==> config.mk <==
export PLATFORM = ihp-sg13g2
export DESIGN_NAME = rv_issue_sequencer
export DESIGN_NICKNAME = d
export VERILOG_FILES = /design/src/rtl/rv_issue_sequencer_pkg.sv /design/src/rtl/rv_rtype_decode.sv /design/src/rtl/rv_issue_sequencer.sv
export SDC_FILE = /design/constraint.sdc
export NUM_CORES = 1
export LEC_CHECK = 0
export BUFFER_PORTS_ARGS = -buffer_cell sg13g2_buf_4
export CORE_MARGIN = 20
export CORE_UTILIZATION = 50
export DETAILED_ROUTE_END_ITERATION = 8
export HOLD_SLACK_MARGIN = 0.05
export PLACE_DENSITY = 0.93
export SLEW_MARGIN = 0
export SYNTH_ARGS = -nofsm -noshare
export SYNTH_HDL_FRONTEND = slang
export SYNTH_SLANG_ARGS = --single-unit
==> constraint.sdc <==
create_clock -name wb_clk_i -period 1.4 [get_ports wb_clk_i]
set_input_delay 0.14 -clock wb_clk_i [delete_from_list [all_inputs] [get_ports wb_clk_i]]
set_output_delay 0.14 -clock wb_clk_i [all_outputs]
set_load 0.03 [all_outputs]
==> src/rtl/rv_issue_sequencer_pkg.sv <==
// Shared constants and types for the R-type issue sequencer slice.
package rv_issue_sequencer_pkg;

  localparam logic [6:0] OP_RTYPE = 7'b0110011;

  localparam logic [3:0] ALU_AND = 4'b0000;
  localparam logic [3:0] ALU_OR  = 4'b0001;
  localparam logic [3:0] ALU_ADD = 4'b0010;
  localparam logic [3:0] ALU_SLL = 4'b0011;
  localparam logic [3:0] ALU_SUB = 4'b0100;
  localparam logic [3:0] ALU_SRL = 4'b0101;
  localparam logic [3:0] ALU_MUL = 4'b0110;
  localparam logic [3:0] ALU_XOR = 4'b0111;

  typedef enum logic [1:0] {
    ST_IDLE,
    ST_DECODE,
    ST_WAIT,
    ST_WB
  } seq_state_e;

endpackage

==> src/rtl/rv_rtype_decode.sv <==
// Combinational RV32 R-type decoder: funct7/funct3/opcode -> ALU control.
module rv_rtype_decode
  import rv_issue_sequencer_pkg::*;
(
  input  logic [31:0] instr,
  output logic [3:0]  alu_op,
  output logic        is_mul,
  output logic        illegal
);

  // Table lookup; anything outside the table is rejected with alu_op forced to 0.
  always_comb begin
    alu_op  = '0;
    is_mul  = 1'b0;
    illegal = 1'b0;
    if (instr[6:0] != OP_RTYPE) begin
      illegal = 1'b1;
    end else begin
      case ({instr[31:25], instr[14:12]})
        {7'd0,  3'd0}: alu_op = ALU_ADD;
        {7'd32, 3'd0}: alu_op = ALU_SUB;
        {7'd0,  3'd6}: alu_op = ALU_OR;
        {7'd0,  3'd7}: alu_op = ALU_AND;
        {7'd0,  3'd1}: alu_op = ALU_SLL;
        {7'd0,  3'd5}: alu_op = ALU_SRL;
        {7'd0,  3'd4}: alu_op = ALU_XOR;
        {7'd0,  3'd2}: begin
          alu_op = ALU_MUL;
          is_mul = 1'b1;
        end
        default: illegal = 1'b1;
      endcase
    end
  end

endmodule

==> src/rtl/rv_issue_sequencer.sv <==
// Issue sequencer: accepts one R-type word, decodes it, optionally waits for
// the multi-cycle multiplier, and strobes the register-file write.
module rv_issue_sequencer
  import rv_issue_sequencer_pkg::*;
#(
  parameter int unsigned MUL_TIMEOUT = 15
) (
  input  logic        wb_clk_i,
  input  logic        wb_rst_i,
  input  logic        instr_valid,
  output logic        instr_ready,
  input  logic [31:0] instr,
  output logic [3:0]  alu_op,
  output logic        alu_start,
  input  logic        alu_done,
  output logic        rf_we,
  output logic [4:0]  rf_waddr,
  output logic        busy,
  output logic        illegal,
  output logic        timeout
);

  localparam logic [7:0] WAIT_LIMIT = 8'(MUL_TIMEOUT);

  seq_state_e  state_q, state_d;
  logic [3:0]  alu_op_q, alu_op_d;
  logic [4:0]  rf_waddr_q, rf_waddr_d;
  logic        is_mul_q, is_mul_d;
  logic [7:0]  cnt_q, cnt_d;
  logic        alu_start_q, alu_start_d;
  logic        rf_we_q, rf_we_d;
  logic        illegal_q, illegal_d;
  logic        timeout_q, timeout_d;

  logic [3:0]  dec_alu_op;
  logic        dec_is_mul;
  logic        dec_illegal;

  // The word is decoded as it is latched, so alu_op, alu_start and illegal
  // are already registered during the DECODE cycle.
  rv_rtype_decode u_decode (
    .instr   (instr),
    .alu_op  (dec_alu_op),
    .is_mul  (dec_is_mul),
    .illegal (dec_illegal)
  );

  // Next-state and registered-output computation for the sequencer FSM.
  always_comb begin
    state_d     = state_q;
    alu_op_d    = alu_op_q;
    rf_waddr_d  = rf_waddr_q;
    is_mul_d    = is_mul_q;
    cnt_d       = cnt_q;
    alu_start_d = 1'b0;
    rf_we_d     = 1'b0;
    illegal_d   = 1'b0;
    timeout_d   = 1'b0;
    case (state_q)
      ST_IDLE: begin
        if (instr_valid) begin
          state_d     = ST_DECODE;
          alu_op_d    = dec_alu_op;
          rf_waddr_d  = dec_illegal ? 5'd0 : instr[11:7];
          is_mul_d    = dec_is_mul;
          alu_start_d = dec_is_mul;
          illegal_d   = dec_illegal;
        end
      end
      ST_DECODE: begin
        if (illegal_q) begin
          state_d = ST_IDLE;
        end else if (is_mul_q) begin
          state_d = ST_WAIT;
          cnt_d   = '0;
        end else begin
          state_d = ST_WB;
          rf_we_d = (rf_waddr_q != 5'd0);
        end
      end
      ST_WAIT: begin
        cnt_d = cnt_q + 8'd1;
        if (alu_done) begin
          state_d = ST_WB;
          rf_we_d = (rf_waddr_q != 5'd0);
        end else if (cnt_d == WAIT_LIMIT) begin
          state_d   = ST_IDLE;
          timeout_d = 1'b1;
        end
      end
      ST_WB: begin
        state_d = ST_IDLE;
      end
      default: state_d = ST_IDLE;
    endcase
  end

  // State and output registers with synchronous reset.
  always_ff @(posedge wb_clk_i) begin
    if (wb_rst_i) begin
      state_q     <= ST_IDLE;
      alu_op_q    <= '0;
      rf_waddr_q  <= '0;
      is_mul_q    <= 1'b0;
      cnt_q       <= '0;
      alu_start_q <= 1'b0;
      rf_we_q     <= 1'b0;
      illegal_q   <= 1'b0;
      timeout_q   <= 1'b0;
    end else begin
      state_q     <= state_d;
      alu_op_q    <= alu_op_d;
      rf_waddr_q  <= rf_waddr_d;
      is_mul_q    <= is_mul_d;
      cnt_q       <= cnt_d;
      alu_start_q <= alu_start_d;
      rf_we_q     <= rf_we_d;
      illegal_q   <= illegal_d;
      timeout_q   <= timeout_d;
    end
  end

  assign instr_ready = (state_q == ST_IDLE);
  assign busy        = (state_q != ST_IDLE);
  assign alu_op      = alu_op_q;
  assign rf_waddr    = rf_waddr_q;
  assign alu_start   = alu_start_q;
  assign rf_we       = rf_we_q;
  assign illegal     = illegal_q;
  assign timeout     = timeout_q;

endmodule

==> results of run 1 <==
==> metal layers <==
metal	GRT usage	up-vias	wire length [um]
Metal1	-	631	-
Metal2	0.152	525	2540
Metal3	0.0905	20	1920
Metal4	0	0	74
Metal5	0	-	0
==> worst register-to-register path, stage by stage, from the launching register on <==
cell and delay, ns:
dfrbpq_1 0.27, nand4_1 0.28, nor2_1 0.21, a21oi_1 0.11, o21ai_1 0.09, a21oi_1 0.08
==> final cells by class <==
cell class,count,area share
repair buffers,43,0.199
multi-input cells,103,0.327
clock inverters,1,0.00182
tie cells,24,0.0581
flip-flops and latches,23,0.376
inverters,13,0.0236
clock buffers,5,0.0151
==> cell usage after synthesis (3+ instances only) <==
cell type,count,area [um2]
buf_1,4,29.0
nand4_1,5,54.4
nor4_1,7,76.2
nor2b_1,6,54.4
inv_1,13,70.8
nor2_1,15,109
nor2_2,3,32.7
o21ai_1,13,118
nand2_1,8,58.1
dfrbpq_1,23,1130
a22oi_1,4,43.4
a21oi_1,18,163
nor3_1,6,54.4
==> metrics by stage <==
step	hold slack [ns]	setup slack [ns]	std cells
2_1_floorplan	0.251	0.339	167
3_3_place_gp	0.292	0.244	206
3_5_place_dp	0.296	0.166	206
4_1_cts	0.0940	0.277	212
5_1_grt	0.0795	0.157	212
6_report	0.102	0.246	212
==> flip-flops by register name (all words and copies together), names as in the netlist <==
signal	cells
timeout	1
rf_we	1
illegal	1
is_mul_q	1
cnt_q	8
rf_waddr	5
alu_start	1
state_q	2
alu_op	3
==> report_power, final <==
part	switching, mW	internal (mW)
clock network	0.127	0.0735
registers	0.0119	0.903
logic	0.0988	0.0809
==> how the worst min path moves through the flow <==
stage,startpoint,end,depth (start not counted)
2_1_floorplan,instr[7],rf_waddr[0],2
3_3_place_gp,rf_waddr[0],rf_waddr[0],2
3_5_place_dp,alu_op[2],alu_op[2],2
4_1_cts,wb_rst_i,cnt_q[3],2
5_1_grt,wb_rst_i,cnt_q[3],2
6_report,wb_rst_i,cnt_q[3],2
==> cells by family (layout without fill, tap and decap cells) <==
logic type | after synthesis | in the layout
xor gates and xnor gates | 2 | 2
other | 2 | 24
AOI/OAI and AO/OA | 36 | 36
and+or+nand+nor | 65 | 65
buffers and inverters | 17 | 62
DFF | 23 | 23
==> results by group, run 1 <==
Routing
  • WL/cell: 21.4 um
  • Avg Vias per Cell: 5.55
  • Drt drc: 0
  • TritonRoute pass-1 iters: 4
  • DRT iter0 DRCs: 65
  • Via count: 1176
  • Drt total wl: 4540 um
  • ANT nets after route: 0

Yosys
  • Syn Area/Cell: 15.3 um2
  • Seq/Total Area, Yosys: 0.507
  • XOR/XNOR Fraction of Synth Area: 0.0131
  • Cell variety after synth: 28
  • Compound-cell area share of the yosys netlist: 0.152
  • Main combinational cell family by area after synthesis: simple AND/OR/NAND/NOR gates
  • Synthesized instance count: 145
  • Mapped Area: 2220 um2
  • Synth Flop Type: dfrbpq_1
  • Flops & latches, synth: 23
  • Simple-Gate Fraction of Synth Area: 0.276
  • Synth Warn #: 1
  • Mux cell area share after synthesis: 0

Clock tree
  • # hold bufs at CTS: 0
  • CTS Buffer Depth: 2
  • Worst-skew pair later-pin latency: 0.19 ns
  • CTS Sinks: 23
  • Post CTS Setup Buffer Count: 0
  • CTS buffer count: 5
  • Clock Pin Slew Worst Setup and Hold Paths: 0.06 ns
  • H-tree depth: 2
  • CTS tree: built
  • CTS resizes: 0
  • CTS root buffer: buf_2

Global route
  • First-pass GRT wire length: 7160 um
  • Overall routing resource usage: 0.0586
  • Total gr overflow: 0
  • Vias in the first global route: 1171
  • Largest net degree at the start of global routing: 9
  • Initial antenna violation count: 0

STA
  • Setup violations, final: 0
  • Skew final: 0.00480 ns
  • RSZ-0062 raised after global routing: false
  • Max Fclk: 0.867 GHz
  • Crit share post-route: 0.824
  • Tmin final: 1.15 ns
  • Pin slew with the least headroom to its limit: 0.304 ns
  • Slew Limit Fails: 0
  • Max-fanout violation count: 0
  • Setup TNS: 0 ns
  • Slew HR: 0.879
  • Final Hold Vio Count: 0

Worst setup path
  • Reg2Reg Setup Slack: 0.25 ns
  • Crit path top cell by count: a21oi_1
  • Launch point of the worst reg-to-reg path: cnt_q[2]
  • Cell depth of the worst setup path: 5
  • Crit Path Max Fanout: 7
  • CP bufs+invs: 0
  • CP Launch Type: flip-flop
  • Crit-path max cell delay: 0.28 ns
  • Worst Setup EP: cnt_q[7]
  • Critical Path Start: cnt_q[2]
  • Slowest CP cell: nand4_1
  • R2R Path End: cnt_q[7]
  • Worst-case reg-to-reg path depth: 5
  • Worst Path Required: 1.48 ns
  • CP endpoint kind: flip-flop
  • Kind of critical path: reg -> reg
  • Worst EP arrival: 1.24 ns
  • Delay-heaviest family, CP: simple AND/OR/NAND/NOR gates
  • CP Cell Sequence: nand4_1, nor2_1, a21oi_1, o21ai_1, a21oi_1

Place
  • DP Area: 2950 um2
  • Dpl hpwl: 3800 um
  • RePlAce Congestion: 0.576
  • # port buffers: 39

Finish
  • # diodes: 0
  • Fraction of layout cells with a size suffix above 1: 0.236
  • Multi-input gate area: 980 um2
  • Reg area: 1130 um2
  • Core Util, Final: 0.748
  • Design Area, Final: 3000 um2
  • Most common cell after layout, fill and taps aside: buf_4
  • Final-stage net count: 249
  • Most frequent cells in the layout: 39 x buf_4, 23 x dfrbpq_1, 23 x tiehi, 18 x a21oi_1, 15 x nor2_1
  • Final-layout fill cell count: 183
  • Layout area overhead: 35.0%

Outcome
  • Status: complete, no violations

Hold path
  • Hold WC Path Type: in -> reg

Pwr
  • Design Power: 1.30 mW
  • Pleak: 81.9 nW
  • Peak VDD IR: 0.00272 V
  • Power density cells: 432 nW/um2

Die
  • Tap cell count: 0
  • Chip Width: 107 um
  • Initial core utilization: 0.554
  • Die Y: 107 um
  • FP Rows: 16
  • IO Pins: 51
  • Core box area: 4010 um2
  • Die area: 11400 um2

Flow run
  • Max-cap viol count: 0
Power figures use the tool's default switching activity.
==> run 2, diff against run 1 <==
Settings changed: CORE_UTILIZATION 50 to 45, PLACE_DENSITY 0.93 to 0.89.
Clock period 1.4 ns to 1.03 ns, I/O delays scaled along.
==> results by group, run 2 (synthesis gave the netlist of run 1 again) <==
Outcome
  • Status: complete, no violations

Die
  • Core box area: 4500 um2
  • Die Y: 110 um
  • Tap cell count: 0
  • Chip Width: 110 um
  • FP Rows: 17
  • Initial core utilization: 0.493
  • IO Pins: 51
  • Die area: 12200 um2

Finish
  • Most common cell after layout, fill and taps aside: buf_4
  • # diodes: 0
  • Max reg flops: 8
  • Final-stage net count: 258
  • Largest Register: cnt_q
  • Layout area overhead: 40.9%
  • Fraction of layout cells with a size suffix above 1: 0.251
  • Most frequent cells in the layout: 44 x buf_4, 23 x tiehi, 21 x dfrbpq_1, 17 x a21oi_1

STA
  • Max-fanout violation count: 0
  • Hold Slack: 0.0761 ns
  • Final Hold Vio Count: 0
  • Slew Limit Fails: 0
  • Tmin final: 0.958 ns
  • Setup violations, final: 0
  • Slew HR: 0.918
  • Pin slew with the least headroom to its limit: 0.207 ns
  • Skew final: 0.00749 ns
  • Crit share post-route: 0.930
  • Max Fclk: 1.04 GHz

Worst setup path
  • Worst EP arrival: 1.04 ns
  • Crit path top cell by count: a21oi_1
  • CP Cell Sequence: nand4_1, buf_2, nor2_2, a21oi_1, o21ai_1, a21oi_1
  • CP bufs+invs: 1
  • CP Launch Type: flip-flop
  • Delay-heaviest family, CP: compound AO/OA/AOI/OAI gates
  • Kind of critical path: reg -> reg
  • Slowest CP cell: dfrbpq_1
  • Worst Path Required: 1.11 ns
  • Crit Path Max Fanout: 6
  • Crit-path max cell delay: 0.23 ns
  • CP endpoint kind: flip-flop

Pwr
  • Combinational share of power: 0.135
  • Net Sw Power: 360 uW
  • Sequential Power Share: 0.652
  • Clock power share: 0.212
  • Sw Ratio: 0.188
  • Int Pwr: 1.56 mW
  • Design Power: 1.92 mW
  • Power density cells: 613 nW/um2
  • Pleak: 104 nW
  • Peak VDD IR: 0.00604 V

Place
  • RePlAce Congestion: 0.559
  • # port buffers: 39
  • Dpl hpwl: 3850 um

Hold path
  • Hold WC Path Type: in -> reg

Global route
  • Overall routing resource usage: 0.0570
  • Vias in the first global route: 1236
  • Total gr overflow: 0
  • Largest net degree at the start of global routing: 9
  • First-pass GRT wire length: 7540 um
  • Initial antenna violation count: 0

Routing
  • Avg Vias per Cell: 5.48
  • WL/cell: 21.5 um
  • DRT iter0 DRCs: 95
  • Drt drc: 0
  • TritonRoute pass-1 iters: 4
  • Via count: 1222
  • ANT nets after route: 0
  • Drt total wl: 4800 um

Clock tree
  • Worst-skew pair later-pin latency: 0.20 ns
  • CTS buffer count: 5
  • CTS tree: built
  • H-tree depth: 2
  • Clock Pin Slew Worst Setup and Hold Paths: 0.05 ns
  • CTS root buffer: buf_4
  • CTS Buffer Depth: 2
  • CTS Sinks: 23

Flow run
  • Max-cap viol count: 0
run 2: metrics by stage:
stage	util	worst slack, ns	setup TNS [ns]	area [um2]	cells
6_report	0.695	0.0717	0	3130	223
5_1_grt	0.695	-0.0000497	-0.0000497	3130	223
4_1_cts	0.687	0.00177	0	3090	221
3_5_place_dp	0.666	-0.0201	-0.0211	3000	213
3_3_place_gp	0.666	0.0342	0	3000	213
2_1_floorplan	-	-0.0187	-0.0895	2380	167
run 2: path summary, 6_finish.rpt:
kind                            cells after the start           to  slack (ns)  startpoint
worst max-delay path                                6     cnt_q[7]        0.07    cnt_q[0]
worst min-delay path                                3  rf_waddr[0]        0.08    instr[7]
worst max register to register                      6     cnt_q[7]        0.07    cnt_q[0]
worst min register to register                      2    alu_op[2]        0.30   alu_op[2]
run 2: timing repair:
item | in CTS | in global routing
hold buffers | 0 | 1
gates resized for setup | 0 | 3
hold endpoints to repair | 0 | 1
setup buffers | 0 | 1
endpoints found under the setup margin | 0 | 9
run 2: layout make-up:
class / instances / area (um2)
Clock buffer: 7 / 87.1
Fill cell: 225 / 1370
Multi-Input combinational cell: 103 / 989
Timing Repair Buffer: 52 / 673
Tie cell: 24 / 174
Sequential cell: 23 / 1130
Clock inverter: 1 / 5.44
Inverter: 13 / 70.8
run 2: worst reg2reg max path: stages (launching register included):
cell	delay [ns]
dfrbpq_1	0.23
nand4_1	0.12
buf_2	0.11
nor2_2	0.08
a21oi_1	0.10
o21ai_1	0.11
a21oi_1	0.08
run 2: power by group through the flow:
stage               registers [mW]  logic, mW  clock network [mW]
global route                  1.25      0.284               0.444
CTS                           1.25      0.254               0.417
finish                        1.25      0.260               0.407
floorplan                     1.27      0.123                   0
global placement              1.27      0.244                   0
detailed placement            1.27      0.251                   0
run 2: metal layers:
metal   vias up  wire length [um]  part of all wire  global-route usage
Metal5        -                 0                 0                   0
Metal4        0               109             0.023                   0
Metal3       30              2040              0.42              0.0883
Metal2      535              2660              0.55               0.147
Metal1      657                 -                 -                   -
==> run 3, diff against run 2 <==
Settings changed: RECOVER_POWER set to 50.
==> results by group, run 3 (synthesis gave the netlist of run 1 again) <==
Outcome
  • Status: complete, no violations

Worst setup path
  • Crit path top cell by count: a21oi_1
  • CP Cell Sequence: nand4_1, buf_2, nor2_2, a21oi_1, o21ai_1, a21oi_1
  • Kind of critical path: reg -> reg
  • Crit-path max cell delay: 0.23 ns
  • CP endpoint kind: flip-flop
  • Worst EP arrival: 1.04 ns
  • CP bufs+invs: 1
  • Worst Path Required: 1.11 ns
  • Delay-heaviest family, CP: compound AO/OA/AOI/OAI gates
  • Crit Path Max Fanout: 6
  • CP Launch Type: flip-flop
  • Slowest CP cell: dfrbpq_1

Routing
  • WL/cell: 21.5 um
  • TritonRoute pass-1 iters: 4
  • Drt total wl: 4800 um
  • Drt drc: 0
  • Avg Vias per Cell: 5.44
  • Via count: 1213
  • DRT iter0 DRCs: 105
  • ANT nets after route: 0

STA
  • Pin slew with the least headroom to its limit: 0.202 ns
  • Final Hold Vio Count: 0
  • Slew Limit Fails: 0
  • Skew final: 0.00731 ns
  • Crit share post-route: 0.930
  • Max Fclk: 1.04 GHz
  • Setup violations, final: 0
  • Tmin final: 0.958 ns
  • RSZ-0062 raised after global routing: false
  • Slew HR: 0.920
  • Max-fanout violation count: 0

Place
  • # port buffers: 39
  • Cells after DPL: 213
  • Dpl hpwl: 3850 um
  • RePlAce Congestion: 0.559

Hold path
  • Hold WC Path Type: in -> reg

Pwr
  • Power density cells: 629 nW/um2
  • Pleak: 106 nW
  • Design Power: 1.91 mW
  • Peak VDD IR: 0.00604 V

Global route
  • Vias in the first global route: 1236
  • Total gr overflow: 0
  • Overall routing resource usage: 0.0570
  • First-pass GRT wire length: 7540 um
  • Initial antenna violation count: 0
  • Largest net degree at the start of global routing: 9

Clock tree
  • H-tree depth: 2
  • CTS Buffer Depth: 2
  • Clock Pin Slew Worst Setup and Hold Paths: 0.05 ns
  • CTS tree: built
  • CTS buffer count: 5
  • Worst-skew pair later-pin latency: 0.20 ns
  • CTS root buffer: buf_4
  • CTS Sinks: 23

Die
  • Die area: 12200 um2
  • FP Rows: 17
  • IO Pins: 51
  • Initial core utilization: 0.493
  • Chip Width: 110 um
  • Die Y: 110 um
  • Core box area: 4500 um2
  • Tap cell count: 0

Flow run
  • Max-cap viol count: 0

Finish
  • Most frequent cells in the layout: 31 x buf_4, 25 x buf_1, 23 x tiehi, 21 x dfrbpq_1, 17 x a21oi_1
  • Final cell count without fillers: 223
  • Largest Register: cnt_q
  • Max reg flops: 8
  • Fraction of layout cells with a size suffix above 1: 0.188
  • Most common cell after layout, fill and taps aside: buf_4
  • Layout area overhead: 36.5%
  • Final-stage net count: 258
  • # diodes: 0
[run 3: changes by cell type in the layout (fill, tap and decap cells not counted)]
cell    before  now
buf_1       12   25
buf_4       44   31
nor2_1      14   15
nor2_2       4    3
[run 3: path summary, 6_finish.rpt]
path              startpoint           to  slack [ns]  depth (start not counted)
hold / removal      instr[7]  rf_waddr[0]        0.08                          3
setup reg to reg    cnt_q[0]     cnt_q[7]        0.07                          6
setup / recovery    cnt_q[0]     cnt_q[7]        0.07                          6
hold reg to reg    alu_op[2]    alu_op[2]        0.30                          2
[run 3: routing by layer]
layer | wire, um | global-route usage | vias up
Metal1 | - | - | 658
Metal2 | 2670 | 0.147 | 525
Metal3 | 2020 | 0.0883 | 28
Metal4 | 108 | 0 | 2
Metal5 | 3 | 0 | -
[run 3: tightest hold or removal path, delay by kind of cell]
kind	cells	cell delay, ns
buffers and inverters	2	0.09
AOI/OAI and AO/OA	1	0.05
[run 3: stage by stage]
step / hold WS [ns] / instance area [um2] / utilization / setup WS (ns) / setup TNS [ns]
2_1_floorplan: 0.206 / 2380 / - / -0.0187 / -0.0895
3_3_place_gp: 0.267 / 3000 / 0.666 / 0.0342 / 0
3_5_place_dp: 0.262 / 3000 / 0.666 / -0.0201 / -0.0211
4_1_cts: 0.0552 / 3090 / 0.687 / 0.00177 / 0
5_1_grt: 0.0658 / 3030 / 0.673 / 0.0000981 / 0
6_report: 0.0763 / 3030 / 0.673 / 0.0718 / 0
[run 3: power by group]
part / switching [mW] / internal [mW] / total [mW]
Sequential: 0.0145 / 1.24 / 1.25
Combinational: 0.141 / 0.108 / 0.250
Clock: 0.203 / 0.204 / 0.407
[run 3: what timing repair did]
| action | 4_1_cts | 5_1_grt |
|---|---|---|
| setup endpoints to repair | 0 | 9 |
| endpoints found under the hold margin | 0 | 1 |
| setup buffers | 0 | 1 |
| hold buffers | 0 | 1 |
| gates resized for setup | 0 | 3 |
[run 3: area by class of cell]
cell class	count	area (um2)
Timing Repair Buffer	52	579
Inverter	13	70.8
Clock inverter	1	5.44
Clock buffer	7	87.1
Multi-Input combinational cell	103	985
Sequential cell	23	1130
Tie cell	24	174
Fill cell	239	1470
